<file path="src/rtl/icache_refill_pkg.sv">
//------------------------------------------------------------------------------
// Module   : icache_refill_pkg
// Purpose  : Shared geometry, AXI encodings and FSM state codes for the
//            instruction-cache refill engine.
// Ports    : none (package)
// Revision : 1.0 - initial release
//------------------------------------------------------------------------------
`default_nettype none

package icache_refill_pkg;

  // Default line geometry: 32-bit words, 4 words per line, 16-byte lines.
  localparam int DEF_WORD       = 32;
  localparam int DEF_LINE_WORDS = 4;
  localparam int DEF_OFFSET_W   = 4;

  // AXI read-address encodings used by every refill burst.
  localparam logic [2:0] AXI_SIZE_4B    = 3'b010;
  localparam logic [1:0] AXI_BURST_INCR = 2'b01;

  // Refill FSM state codes.
  typedef logic [1:0] state_t;
  localparam logic [1:0] IDLE = 2'd0;
  localparam logic [1:0] ADDR = 2'd1;
  localparam logic [1:0] DATA = 2'd2;
  localparam logic [1:0] DONE = 2'd3;

endpackage

`default_nettype wire

</file>
<file path="src/rtl/icache_refill_if.sv">
//------------------------------------------------------------------------------
// Module   : icache_refill_if
// Purpose  : Bundles the ICache request/response handshake and the AXI-style
//            read address/data channels seen by the refill engine.
// Ports    : req_valid/req_addr/req_ready/line_data  - ICache side
//            ar_valid/ar_ready/ar_addr/ar_len/ar_size/ar_burst - read address
//            r_valid/r_ready/r_data/r_last            - read data
// Modports : slave  - the refill engine
//            master - the environment (ICache + memory)
// Revision : 1.0 - initial release
//------------------------------------------------------------------------------
`default_nettype none

interface icache_refill_if
  import icache_refill_pkg::*;
#(
  parameter int WORD       = DEF_WORD,
  parameter int LINE_WORDS = DEF_LINE_WORDS
);

  logic                       req_valid;
  logic [WORD-1:0]            req_addr;
  logic                       req_ready;
  logic [LINE_WORDS*WORD-1:0] line_data;

  logic                       ar_valid;
  logic                       ar_ready;
  logic [WORD-1:0]            ar_addr;
  logic [7:0]                 ar_len;
  logic [2:0]                 ar_size;
  logic [1:0]                 ar_burst;

  logic                       r_valid;
  logic                       r_ready;
  logic [WORD-1:0]            r_data;
  logic                       r_last;

  modport slave (
    input  req_valid, req_addr,
    output req_ready, line_data,
    output ar_valid, ar_addr, ar_len, ar_size, ar_burst,
    input  ar_ready,
    input  r_valid, r_data, r_last,
    output r_ready
  );

  modport master (
    output req_valid, req_addr,
    input  req_ready, line_data,
    input  ar_valid, ar_addr, ar_len, ar_size, ar_burst,
    output ar_ready,
    output r_valid, r_data, r_last,
    input  r_ready
  );

endinterface

`default_nettype wire

</file>
<file path="src/rtl/icache_refill.sv">
//------------------------------------------------------------------------------
// Module   : icache_refill
// Purpose  : On an ICache miss, issues one line-aligned INCR burst read and
//            assembles the returned beats into a cache line, then presents
//            it with a single-cycle req_ready pulse.
// Ports    : clk  - system clock, rising edge
//            rst  - synchronous, active-low reset
//            bus  - icache_refill_if.slave (request + AXI read channels)
//            err  - sticky flag: r_last did not match the expected final beat
// Revision : 1.0 - initial release
//------------------------------------------------------------------------------
`default_nettype none

module icache_refill
  import icache_refill_pkg::*;
#(
  parameter int WORD       = DEF_WORD,
  parameter int LINE_WORDS = DEF_LINE_WORDS,
  parameter int OFFSET_W   = DEF_OFFSET_W
) (
  input  logic              clk,
  input  logic              rst,
  icache_refill_if.slave    bus,
  output logic              err
);

  localparam int CNT_W = $clog2(LINE_WORDS);
  localparam logic [CNT_W-1:0] C_LAST_BEAT  = CNT_W'(LINE_WORDS - 1);
  // Clears the byte-offset bits so the burst starts at word 0 of the line.
  localparam logic [WORD-1:0]  C_ALIGN_MASK = ~WORD'((1 << OFFSET_W) - 1);

  state_t                 r_state;
  logic [CNT_W-1:0]       r_cnt;
  logic [WORD-1:0]        r_ar_addr;
  logic                   r_err;
  logic [WORD-1:0]        r_line [LINE_WORDS];

  logic                   w_beat;
  logic                   w_last_beat;

  assign w_beat      = (r_state == DATA) && bus.r_valid;
  assign w_last_beat = (r_cnt == C_LAST_BEAT);

  // Handshakes are pure decodes of the state register.
  assign bus.ar_valid  = (r_state == ADDR);
  assign bus.r_ready   = (r_state == DATA);
  // A request dropped mid-refill gets no completion pulse.
  assign bus.req_ready = (r_state == DONE) && bus.req_valid;

  assign bus.ar_addr   = r_ar_addr;
  assign bus.ar_len    = 8'(LINE_WORDS - 1);
  assign bus.ar_size   = AXI_SIZE_4B;
  assign bus.ar_burst  = AXI_BURST_INCR;
  assign err           = r_err;

  always_ff @(posedge clk) begin
    if (!rst) begin
      r_state   <= IDLE;
      r_cnt     <= '0;
      r_ar_addr <= '0;
      r_err     <= 1'b0;
    end else begin
      case (r_state)
        IDLE: begin
          if (bus.req_valid) begin
            r_ar_addr <= bus.req_addr & C_ALIGN_MASK;
            r_cnt     <= '0;
            r_state   <= ADDR;
          end
        end
        ADDR: begin
          if (bus.ar_ready) begin
            r_state <= DATA;
          end
        end
        DATA: begin
          if (w_beat) begin
            r_cnt <= r_cnt + CNT_W'(1);
            // Beat count, not r_last, decides completion.
            if (w_last_beat) begin
              r_state <= DONE;
            end
          end
        end
        DONE: begin
          r_state <= IDLE;
        end
        default: begin
          r_state <= IDLE;
        end
      endcase

      // r_last must be high exactly on the final beat; anything else sticks.
      if (w_beat && (bus.r_last != w_last_beat)) begin
        r_err <= 1'b1;
      end
    end
  end

  // Line buffer: each word register is enabled by its decoded beat index.
  genvar gi;
  generate
    for (gi = 0; gi < LINE_WORDS; gi++) begin : g_line_word
      always_ff @(posedge clk) begin
        if (!rst) begin
          r_line[gi] <= '0;
        end else if (w_beat && (r_cnt == CNT_W'(gi))) begin
          r_line[gi] <= bus.r_data;
        end
      end
      assign bus.line_data[gi*WORD +: WORD] = r_line[gi];
    end
  endgenerate

endmodule

`default_nettype wire

</file>
<file path="src/flat_wrapper.sv">
// flat-port wrapper written by rule: the top's interface ports become plain ports
module icache_refill_flat import icache_refill_pkg::*;
#(
  parameter int WORD       = DEF_WORD,
  parameter int LINE_WORDS = DEF_LINE_WORDS,
  parameter int OFFSET_W   = DEF_OFFSET_W
)
  (clk, rst, err, bus_req_valid, bus_req_addr, bus_req_ready, bus_line_data, bus_ar_valid, bus_ar_addr, bus_ar_len, bus_ar_size, bus_ar_burst, bus_ar_ready, bus_r_valid, bus_r_data, bus_r_last, bus_r_ready);
  icache_refill_if #(.WORD(WORD), .LINE_WORDS(LINE_WORDS)) bus_i ();
  input  logic clk;
  input  logic rst;
  output logic err;
  input wire logic [$bits(bus_i.req_valid)-1:0] bus_req_valid;
  input wire logic [$bits(bus_i.req_addr)-1:0] bus_req_addr;
  output wire logic [$bits(bus_i.req_ready)-1:0] bus_req_ready;
  output wire logic [$bits(bus_i.line_data)-1:0] bus_line_data;
  output wire logic [$bits(bus_i.ar_valid)-1:0] bus_ar_valid;
  output wire logic [$bits(bus_i.ar_addr)-1:0] bus_ar_addr;
  output wire logic [$bits(bus_i.ar_len)-1:0] bus_ar_len;
  output wire logic [$bits(bus_i.ar_size)-1:0] bus_ar_size;
  output wire logic [$bits(bus_i.ar_burst)-1:0] bus_ar_burst;
  input wire logic [$bits(bus_i.ar_ready)-1:0] bus_ar_ready;
  input wire logic [$bits(bus_i.r_valid)-1:0] bus_r_valid;
  input wire logic [$bits(bus_i.r_data)-1:0] bus_r_data;
  input wire logic [$bits(bus_i.r_last)-1:0] bus_r_last;
  output wire logic [$bits(bus_i.r_ready)-1:0] bus_r_ready;
  assign bus_i.req_valid = bus_req_valid;
  assign bus_i.req_addr = bus_req_addr;
  assign bus_req_ready = bus_i.req_ready;
  assign bus_line_data = bus_i.line_data;
  assign bus_ar_valid = bus_i.ar_valid;
  assign bus_ar_addr = bus_i.ar_addr;
  assign bus_ar_len = bus_i.ar_len;
  assign bus_ar_size = bus_i.ar_size;
  assign bus_ar_burst = bus_i.ar_burst;
  assign bus_i.ar_ready = bus_ar_ready;
  assign bus_i.r_valid = bus_r_valid;
  assign bus_i.r_data = bus_r_data;
  assign bus_i.r_last = bus_r_last;
  assign bus_r_ready = bus_i.r_ready;
  icache_refill #(.WORD(WORD), .LINE_WORDS(LINE_WORDS), .OFFSET_W(OFFSET_W)) u_core (.clk(clk), .rst(rst), .bus(bus_i), .err(err));
endmodule
</file>
<file path="config.mk">
export PLATFORM = asap7
export DESIGN_NAME = icache_refill_flat
export DESIGN_NICKNAME = d
export VERILOG_FILES = /design/src/rtl/icache_refill_pkg.sv /design/src/rtl/icache_refill_if.sv /design/src/rtl/icache_refill.sv /design/src/flat_wrapper.sv
export SDC_FILE = /design/constraint.sdc
export NUM_CORES = 1
export LEC_CHECK = 0
export BUFFER_PORTS_ARGS = -buffer_cell BUFx2_ASAP7_75t_R
export CAP_MARGIN = 20
export CORE_AREA = 0.5 0.5 14.9 15.1
export CORNER = WC
export CTS_CLUSTER_SIZE = 14
export DETAILED_ROUTE_END_ITERATION = 6
export DIE_AREA = 0 0 15.4 15.6
export PLACE_DENSITY = 0.77
export SYNTH_ARGS = -nofsm -noshare
export SYNTH_HDL_FRONTEND = slang
export SYNTH_SLANG_ARGS = --single-unit
</file>
<file path="constraint.sdc">
# times in ps, capacitances in fF
create_clock -name clk -period 350 [get_ports clk]
set_input_delay 35 -clock clk [delete_from_list [all_inputs] [get_ports clk]]
set_output_delay 35 -clock clk [all_outputs]
set_load 2 [all_outputs]
</file>
Word level (Yosys, flattened, before mapping)
Memories as Yosys holds them, arrays and structs flattened.
Index checks and enable logic that the tools add are counted.

storage, ports and cells
  register bits after elaboration = 33
  latch bits = 0
  memory bits (writable) = 128
  bits in read-only memories = 0
  output and inout port bits = 177
  logic and storage cells = 59
  memories kept = 1

operators by class
  add/sub/neg operators = 1
  $mul = 0
  divide/modulo/power cells = 0
  order comparisons = 0
  eq/ne operators = 11
  shifts and indexed selects = 0
  multiplexer cells = 25
  bitwise gates (word level) = 4
  reduce and logical (&&, ||, !) cells = 13

memory list
  memory         words  width  rd ports  clocked after Yosys merged registers in  wr ports  RTL line             RTL
  u_core.r_line  4      32     4         0                                        4         icache_refill.sv:36  logic [WORD-1:0] r_line [LINE_WORDS];

operators by type and width
  kind                   count
  $mux W32               4
  $mux W1                13
  $mux W2                6
  $eq A2 B2 Y1 const B   4
  $pmux W2 S4            1
  $logic_and A1 B1 Y1    7
  $ne A2 B1 Y1 const B   3
  $eq A2 B1 Y1 const B   2
  $logic_not A2 Y1       2
  $or A1 B1 Y1           4
  $pmux W2 S2            1
  $reduce_and A4 Y1      1
  $reduce_and A3 Y1      1
  $add A2 B1 Y2 const B  1
  $ne A2 B2 Y1 const B   1
  $reduce_and A2 Y1      1
  $reduce_bool A2 Y1     1
  $ne A1 B1 Y1           1

Depth between registers and ports, before layout
Gate-level depths: netlist of the first run.

  word-level depth = 7
  gate-level depth with buffers = 6

Worst setup path after synthesis of the first run
Ideal clock, no wire load.

  path type = flip-flop to flip-flop
  start point = register u_core.r_state[1]
  end point = memory u_core.r_line[0][33] (netlist bit)
  setup time = 27.6 ps
  arrival = 345.6 ps
  data required time = 322.4 ps
  slack = -23.1 ps
  stages on the path, launching flop included = 7
  buffers on the path = 2
  clock period less this slack = 373.1 ps
  cells stage by stage = DFFHQNx1 -> INVx1 -> AND2x2 -> AND5x2 -> BUFx3 -> AO32x1 -> BUFx2

RTL lines
  element                   RTL line             RTL
  start: declaration        icache_refill.sv:32  state_t r_state;
  start signal: assignment  icache_refill.sv:58  r_state <= IDLE;
  start signal: assignment  icache_refill.sv:68  r_state <= ADDR;
  start signal: assignment  icache_refill.sv:73  r_state <= DATA;
  end: declaration          icache_refill.sv:36

==> run metrics, run 1 <==
share of cells above drive strength 1=0.512; CP arrival=473 ps; Util after Layout=0.610; HPWL after DPL=1350 µm; post-route DRC violation count=0; Final GP Congestion=0.536; Clock transition at path regs=23 ps; CP Class=flip-flop to flip-flop; Die H=15.6 µm; outcome=finished with violations; Net Sw Frac=0.213; Global Route Usage Sum=0.108; Worst Setup Start Kind=flip-flop; DRT iter0 DRCs=221; Yosys top cell by area=DFFHQNx1; Synth top area share=0.491; P_int=787 µW; async set-reset flop share out of synthesis=0; Core ar.=205 µm²; antenna viol nets, final=0; vias per cell=6.84; vias in the first global route=7055; Root Buffer Master=BUFx4; Distinct cells, synth=25; Num Clock Sinks=161; Post-Syn Area=95.6 µm²; vias post-DR=7751; CP required=448 ps; port bufs=225; Die ar.=240 µm²; clock skew=8.13 ps; count leader, synth=BUFx2; violated checks=negative setup slack; Tmin final=375 ps; Worst-Margin Slew=194 ps; Synth Register Bits=161; n_diodes=0; final clock period utilization by the worst path=1.07; Synth area leaders=DFFHQNx1 (49%), AO32x1 (16%), BUFx2 (14%), INVx1 (7.5%), OA211x2 (3.8%); Leak=1820 nW; Clock Latency Late Sink=123 ps; largest net degree at the start of global routing=78; Total Wirelength=2430 µm; Mapped Cells=767; final cell count without fillers=1134; Post-Syn Area per Cell=0.125 µm²; Final setup viols=99; Psw=214 µW; max_cap viols=0; Power per Cell Area=8030 nW/µm²; Final Worst Setup Slack=-24.8 ps; DRT Pass-1 Iters=4; Max Clock Freq=2670 MHz; register area share after synthesis=0.491; Die X=15.4 µm; RSZ-0062 raised after global routing=yes; Crit. Startpoint=u_core.r_state[1]; nets=1087; r2r setup slk=-25 ps; area delta synth->final=30.6%; Min-Delay Path Class=primary input to flip-flop; Max Buffers Root-to-Sink=2; Ys Warns=1; main flop type after synthesis=DFFHQNx1; CP max FO=18; IO Count=247; Starting Density=0.467; Commonest cells post-synth=BUFx2 (185), INVx1 (163), DFFHQNx1 (161), AO32x1 (128), BUFx3 (36); CP endpoint kind=flip-flop; clock buffer count from CTS=17; Clock Power Share=0.442; H-tree depth=4; sequential share of power=0.446; row count=53; wire per inst=2.14 µm; first-pass GRT wire length=3370 µm; Worst R2R Start=u_core.r_state[1]; global route total overflow=0; Final Max Slew Viols=0; final hold violations=0; Rel. slew slack=0.394; worst vdd ir=3.44 mV; worst hold slack=5.13 ps; placed insts=912; hold wc startpoint=bus_r_data[19]; CTS tree=done; combinational power share=0.112
-- repair_timing --
item,CTS,global route
endpoints found under the setup margin,7,118
endpoints found under the hold margin,160,3
hold buffers,154,3
cloned,0,17
gates resized for setup,14,56
setup buffers,6,13
pin swaps,28,39
-- power by group through the flow --
stage	combinational (mW)	sequential, mW	clock [mW]
final	0.113	0.447	0.443
after global routing	0.117	0.447	0.457
after CTS	0.104	0.447	0.446
after detailed placement	0.0780	0.462	0
after global placement	0.0775	0.462	0
after floorplan	0.0638	0.461	0
-- flip-flops by register name, summed over array words and instances, names as in the netlist --
name                cells
u_core.r_state          2
u_core.r_line         128
u_core.bus.ar_addr     28
u_core.r_cnt            2
u_core.err              1
-- routing by layer --
metal	share of wire	vias to the layer above	global-route usage	wire length [µm]
M7	0	-	0	0
M6	0	0	0	0
M5	0.039	0	0.0345	95
M4	0.13	137	0.0446	322
M3	0.49	675	0.222	1190
M2	0.34	4038	0.224	822
M1	-	2901	-	-
-- logic make-up after synthesis --
kind of cell,after synthesis,synth area share
other cells,2,0.000915
xor+xnor,1,0.00168
compound gates,191,0.224
simple gates,22,0.0238
flops,161,0.491
buf+inv,390,0.258
-- through the flow --
| stage | total power [mW] | area, µm² | setup slack [ps] | TNS (ps) |
|---|---|---|---|---|
| 2_1_floorplan | 0.525 | 96.9 | -4.45 | -71.3 |
| 3_3_place_gp | 0.540 | 101 | 8.92 | 0 |
| 3_5_place_dp | 0.540 | 101 | 6.61 | 0 |
| 4_1_cts | 0.997 | 120 | -26.0 | -177 |
| 5_1_grt | 1.02 | 125 | -38.1 | -2205 |
| 6_report | 1.00 | 125 | -24.8 | -1571 |
-- worst max-delay path, stage by stage (launching register included) --
cell and delay (ps):
DFFHQNx1 100, INVx2 31, AND2x4 38, BUFx6f 24
AND4x2 66, BUFx6f 45, AO32x1 43
-- cell usage in the layout (no fill, tap or decap), drive strengths merged --
cell type and instances:
BUF 467, INV 167, DFFHQN 161, AO32 128, OA211 31, AO21 29
TIELO 13, AND3 7, AND2 6, TIEHI 4, NAND2 4, OR5 2
NOR2 2, OA21 2, AND5 1, AND4 1, XNOR2 1, OR3 1
AOI211 1
-- layout make-up --
type | count | area [µm²]
Fill cell | 953 | 79.9
Sequential cell | 161 | 47.0
Timing Repair Buffer | 440 | 35.6
Multi-Input combinational cell | 216 | 25.0
Inverter | 164 | 7.25
Clock buffer | 27 | 5.95
Tap cell | 106 | 3.09
Tie cell | 17 | 0.744
Clock inverter | 3 | 0.248
-- worst paths after layout --
path	to	cells past startpoint
worst max-delay path	u_core.r_line[1][35]	6
worst min-delay path	u_core.r_line[1][51]	4
worst max register to register	u_core.r_line[1][35]	6
worst min register to register	u_core.err	2
No activity file was read; power rests on OpenSTA's default activity.
==> run 2, diff against run 1 <==
- CORE_AREA: 0.5 0.5 14.9 15.1 -> 1 1 15.4 15.6
- DIE_AREA: 0 0 15.4 15.6 -> 0 0 16.4 16.6
==> run metrics, run 2 (synthesis results as in run 1) <==
outcome=finished with violations; violated checks=negative setup slack; most frequent cells in the layout=BUFx2 (389), INVx1 (161), DFFHQNx1 (160); n_diodes=0 (unchanged); r2r setup slk=-27 ps (-3 ps); CP Depth=5 (-1); area delta synth->final=29.9%; first-pass GRT wire length=3600 µm (+7.0%); post-route DRC violation count=0 (unchanged); vias post-DR=7807 (+0.72%); max_cap viols=0 (unchanged); Num Clock Sinks=161 (unchanged); reg2reg end=u_core.r_line[1][39]; Power per Cell Area=7710 nW/µm² (-4.0%); Root Buffer Master=BUFx4; Max Buffers Root-to-Sink=2 (unchanged); total power=958 µW (-4.5%); final cell count without fillers=1138 (+0.35%); IO Count=247 (unchanged); DRT iter0 DRCs=271 (+23%); placed insts=920 (+0.88%); RSZ-0062 raised after global routing=yes; Core ar.=206 µm² (+0.38%); critical path buffer and inverter count=3 (unchanged); clock buffer count from CTS=17 (unchanged); CP arrival=490 ps (+17 ps); CTS tree=done; Worst-Margin Slew=208 ps (+14.3 ps); Critical Path End=u_core.r_line[1][39]; Clock Latency Late Sink=122 ps (about the same); H-tree depth=4 (unchanged); final hold violations=0 (unchanged); Post-Place Worst Slack=-1.85 ps (-8.46 ps); largest reg by FF count=u_core.r_line; CP endpoint kind=flip-flop; Die H=16.6 µm (+6.4%); Starting Density=0.465 (-0.00176); Max Clock Freq=2650 MHz (-0.71%); Final Worst Setup Slack=-27.5 ps (-2.68 ps); Die ar.=272 µm² (+13%); worst vdd ir=4.02 mV (+17%); Largest register FFs=128 (unchanged); fill count=953 (unchanged); Final setup viols=101 (+2.0%); CP max-delay cell=OR5x2; Min-Delay Path Class=primary input to flip-flop; CP max FO=10 (-8); wire per inst=2.28 µm (+6.2%); worst-case reg-to-reg path depth=5 (-1); final clock period utilization by the worst path=1.08 (+0.00765); crit path cell chain=INVx5, BUFx2, OR5x2, BUFx6f, AO32x1; largest net degree at the start of global routing=79 (+1.3%); clock skew=7.85 ps (-0.285 ps); HPWL after DPL=1500 µm (+11%); Tmin final=377 ps (+2.68 ps); global route total overflow=0 (unchanged); CP Class=flip-flop to flip-flop; port bufs=225 (unchanged); Worst Setup Start Kind=flip-flop; Util after Layout=0.604 (-0.00556); nets=1089 (+0.18%); Global Route Usage Sum=0.104 (-0.00337); worst hold slack=7.23 ps (+2.10 ps); area of the multi-input gates=24.8 µm² (-0.82%); Register Area=47.0 µm² (unchanged); share of cells above drive strength 1=0.515 (+0.00286); Crit. Startpoint=u_core.r_state[0]; vias in the first global route=7020 (-0.50%); CP required=463 ps (+15 ps); Leak=1780 nW (-2.4%); Final Max Slew Viols=0 (unchanged); Clock transition at path regs=26 ps (+3 ps); row count=53 (unchanged); Worst R2R Start=u_core.r_state[0]; largest stage delay on the critical path=117 ps (+16 ps); vias per cell=6.86 (+0.37%); DRT Pass-1 Iters=4 (unchanged); Total Wirelength=2590 µm (+6.6%); Rel. slew slack=0.349 (-0.0448); antenna viol nets, final=0 (unchanged); delay-heaviest family, CP=simple AND/OR/NAND/NOR gates; Final GP Congestion=0.536 (about the same); commonest non-fill, non-tap cell in the layout=BUFx2; Die X=16.4 µm (+6.5%)
-- run 2: cell count changes in the layout (fill, tap and decap cells not counted), moves of 2 or more --
cell / delta
BUFx2: -2
INVx5: +2
BUFx24: -3
INVx6: +3
BUFx12f: -7
BUFx6f: +13
-- run 2: worst min-delay path by stage --
| stage | startpoint | end | slack, ps | depth (start not counted) |
|---|---|---|---|---|
| detailed placement | bus_r_data[19] | u_core.r_line[0][51] | 78 | 2 |
| global placement | bus_r_data[25] | u_core.r_line[1][57] | 78 | 2 |
| finish | bus_r_data[20] | u_core.r_line[0][20] | 7 | 4 |
| CTS | bus_r_data[21] | u_core.r_line[1][53] | 1 | 4 |
| floorplan | bus_r_data[2] | u_core.r_line[1][34] | 70 | 2 |
| global route | bus_r_data[20] | u_core.r_line[0][20] | 2 | 4 |
-- run 2: where the power goes --
part / switching [mW] / internal (mW) / total [mW]
clock network: 0.177 / 0.221 / 0.398
registers: 0.00332 / 0.443 / 0.447
logic: 0.0506 / 0.0603 / 0.112
total: 0.231 / 0.725 / 0.958
-- run 2: metal layers --
metal / up-vias / routed length (µm) / global-route usage
M1: 2905 / - / -
M2: 4095 / 858 / 0.217
M3: 664 / 1240 / 0.207
M4: 143 / 364 / 0.0479
M5: 0 / 124 / 0.0383
M6: 0 / 0 / 0
M7: - / 0 / 0
-- run 2: cell type report --
cell class,count,share of cell area
clock inverters,10,0.0119
flip-flops and latches,161,0.378
multi-input cells,215,0.200
inverters,164,0.0586
clock buffers,22,0.0358
repair buffers,443,0.285
well taps,106,0.0249
tie cells,17,0.00599
-- run 2: worst reg2reg max path: stages (launching register included) --
cell	delay, ps
DFFHQNx2	100
INVx5	16
BUFx2	31
OR5x2	117
BUFx6f	50
AO32x1	56
-- run 2: stage by stage --
| step | TNS [ps] | instance area [µm²] |
|---|---|---|
| floorplan | -71.3 | 96.9 |
| global placement | 0 | 102 |
| detailed placement | -16.4 | 102 |
| CTS | -73.3 | 121 |
| global route | -1994 | 124 |
| finish | -1342 | 124 |
-- run 2: what timing repair did --
item | CTS | global route
setup buffers | 6 | 11
endpoints found under the setup margin | 68 | 137
hold endpoints to repair | 160 | 0
gates resized for setup | 28 | 61
hold buffers | 155 | 0
gates cloned | 3 | 14
pin swaps | 0 | 56
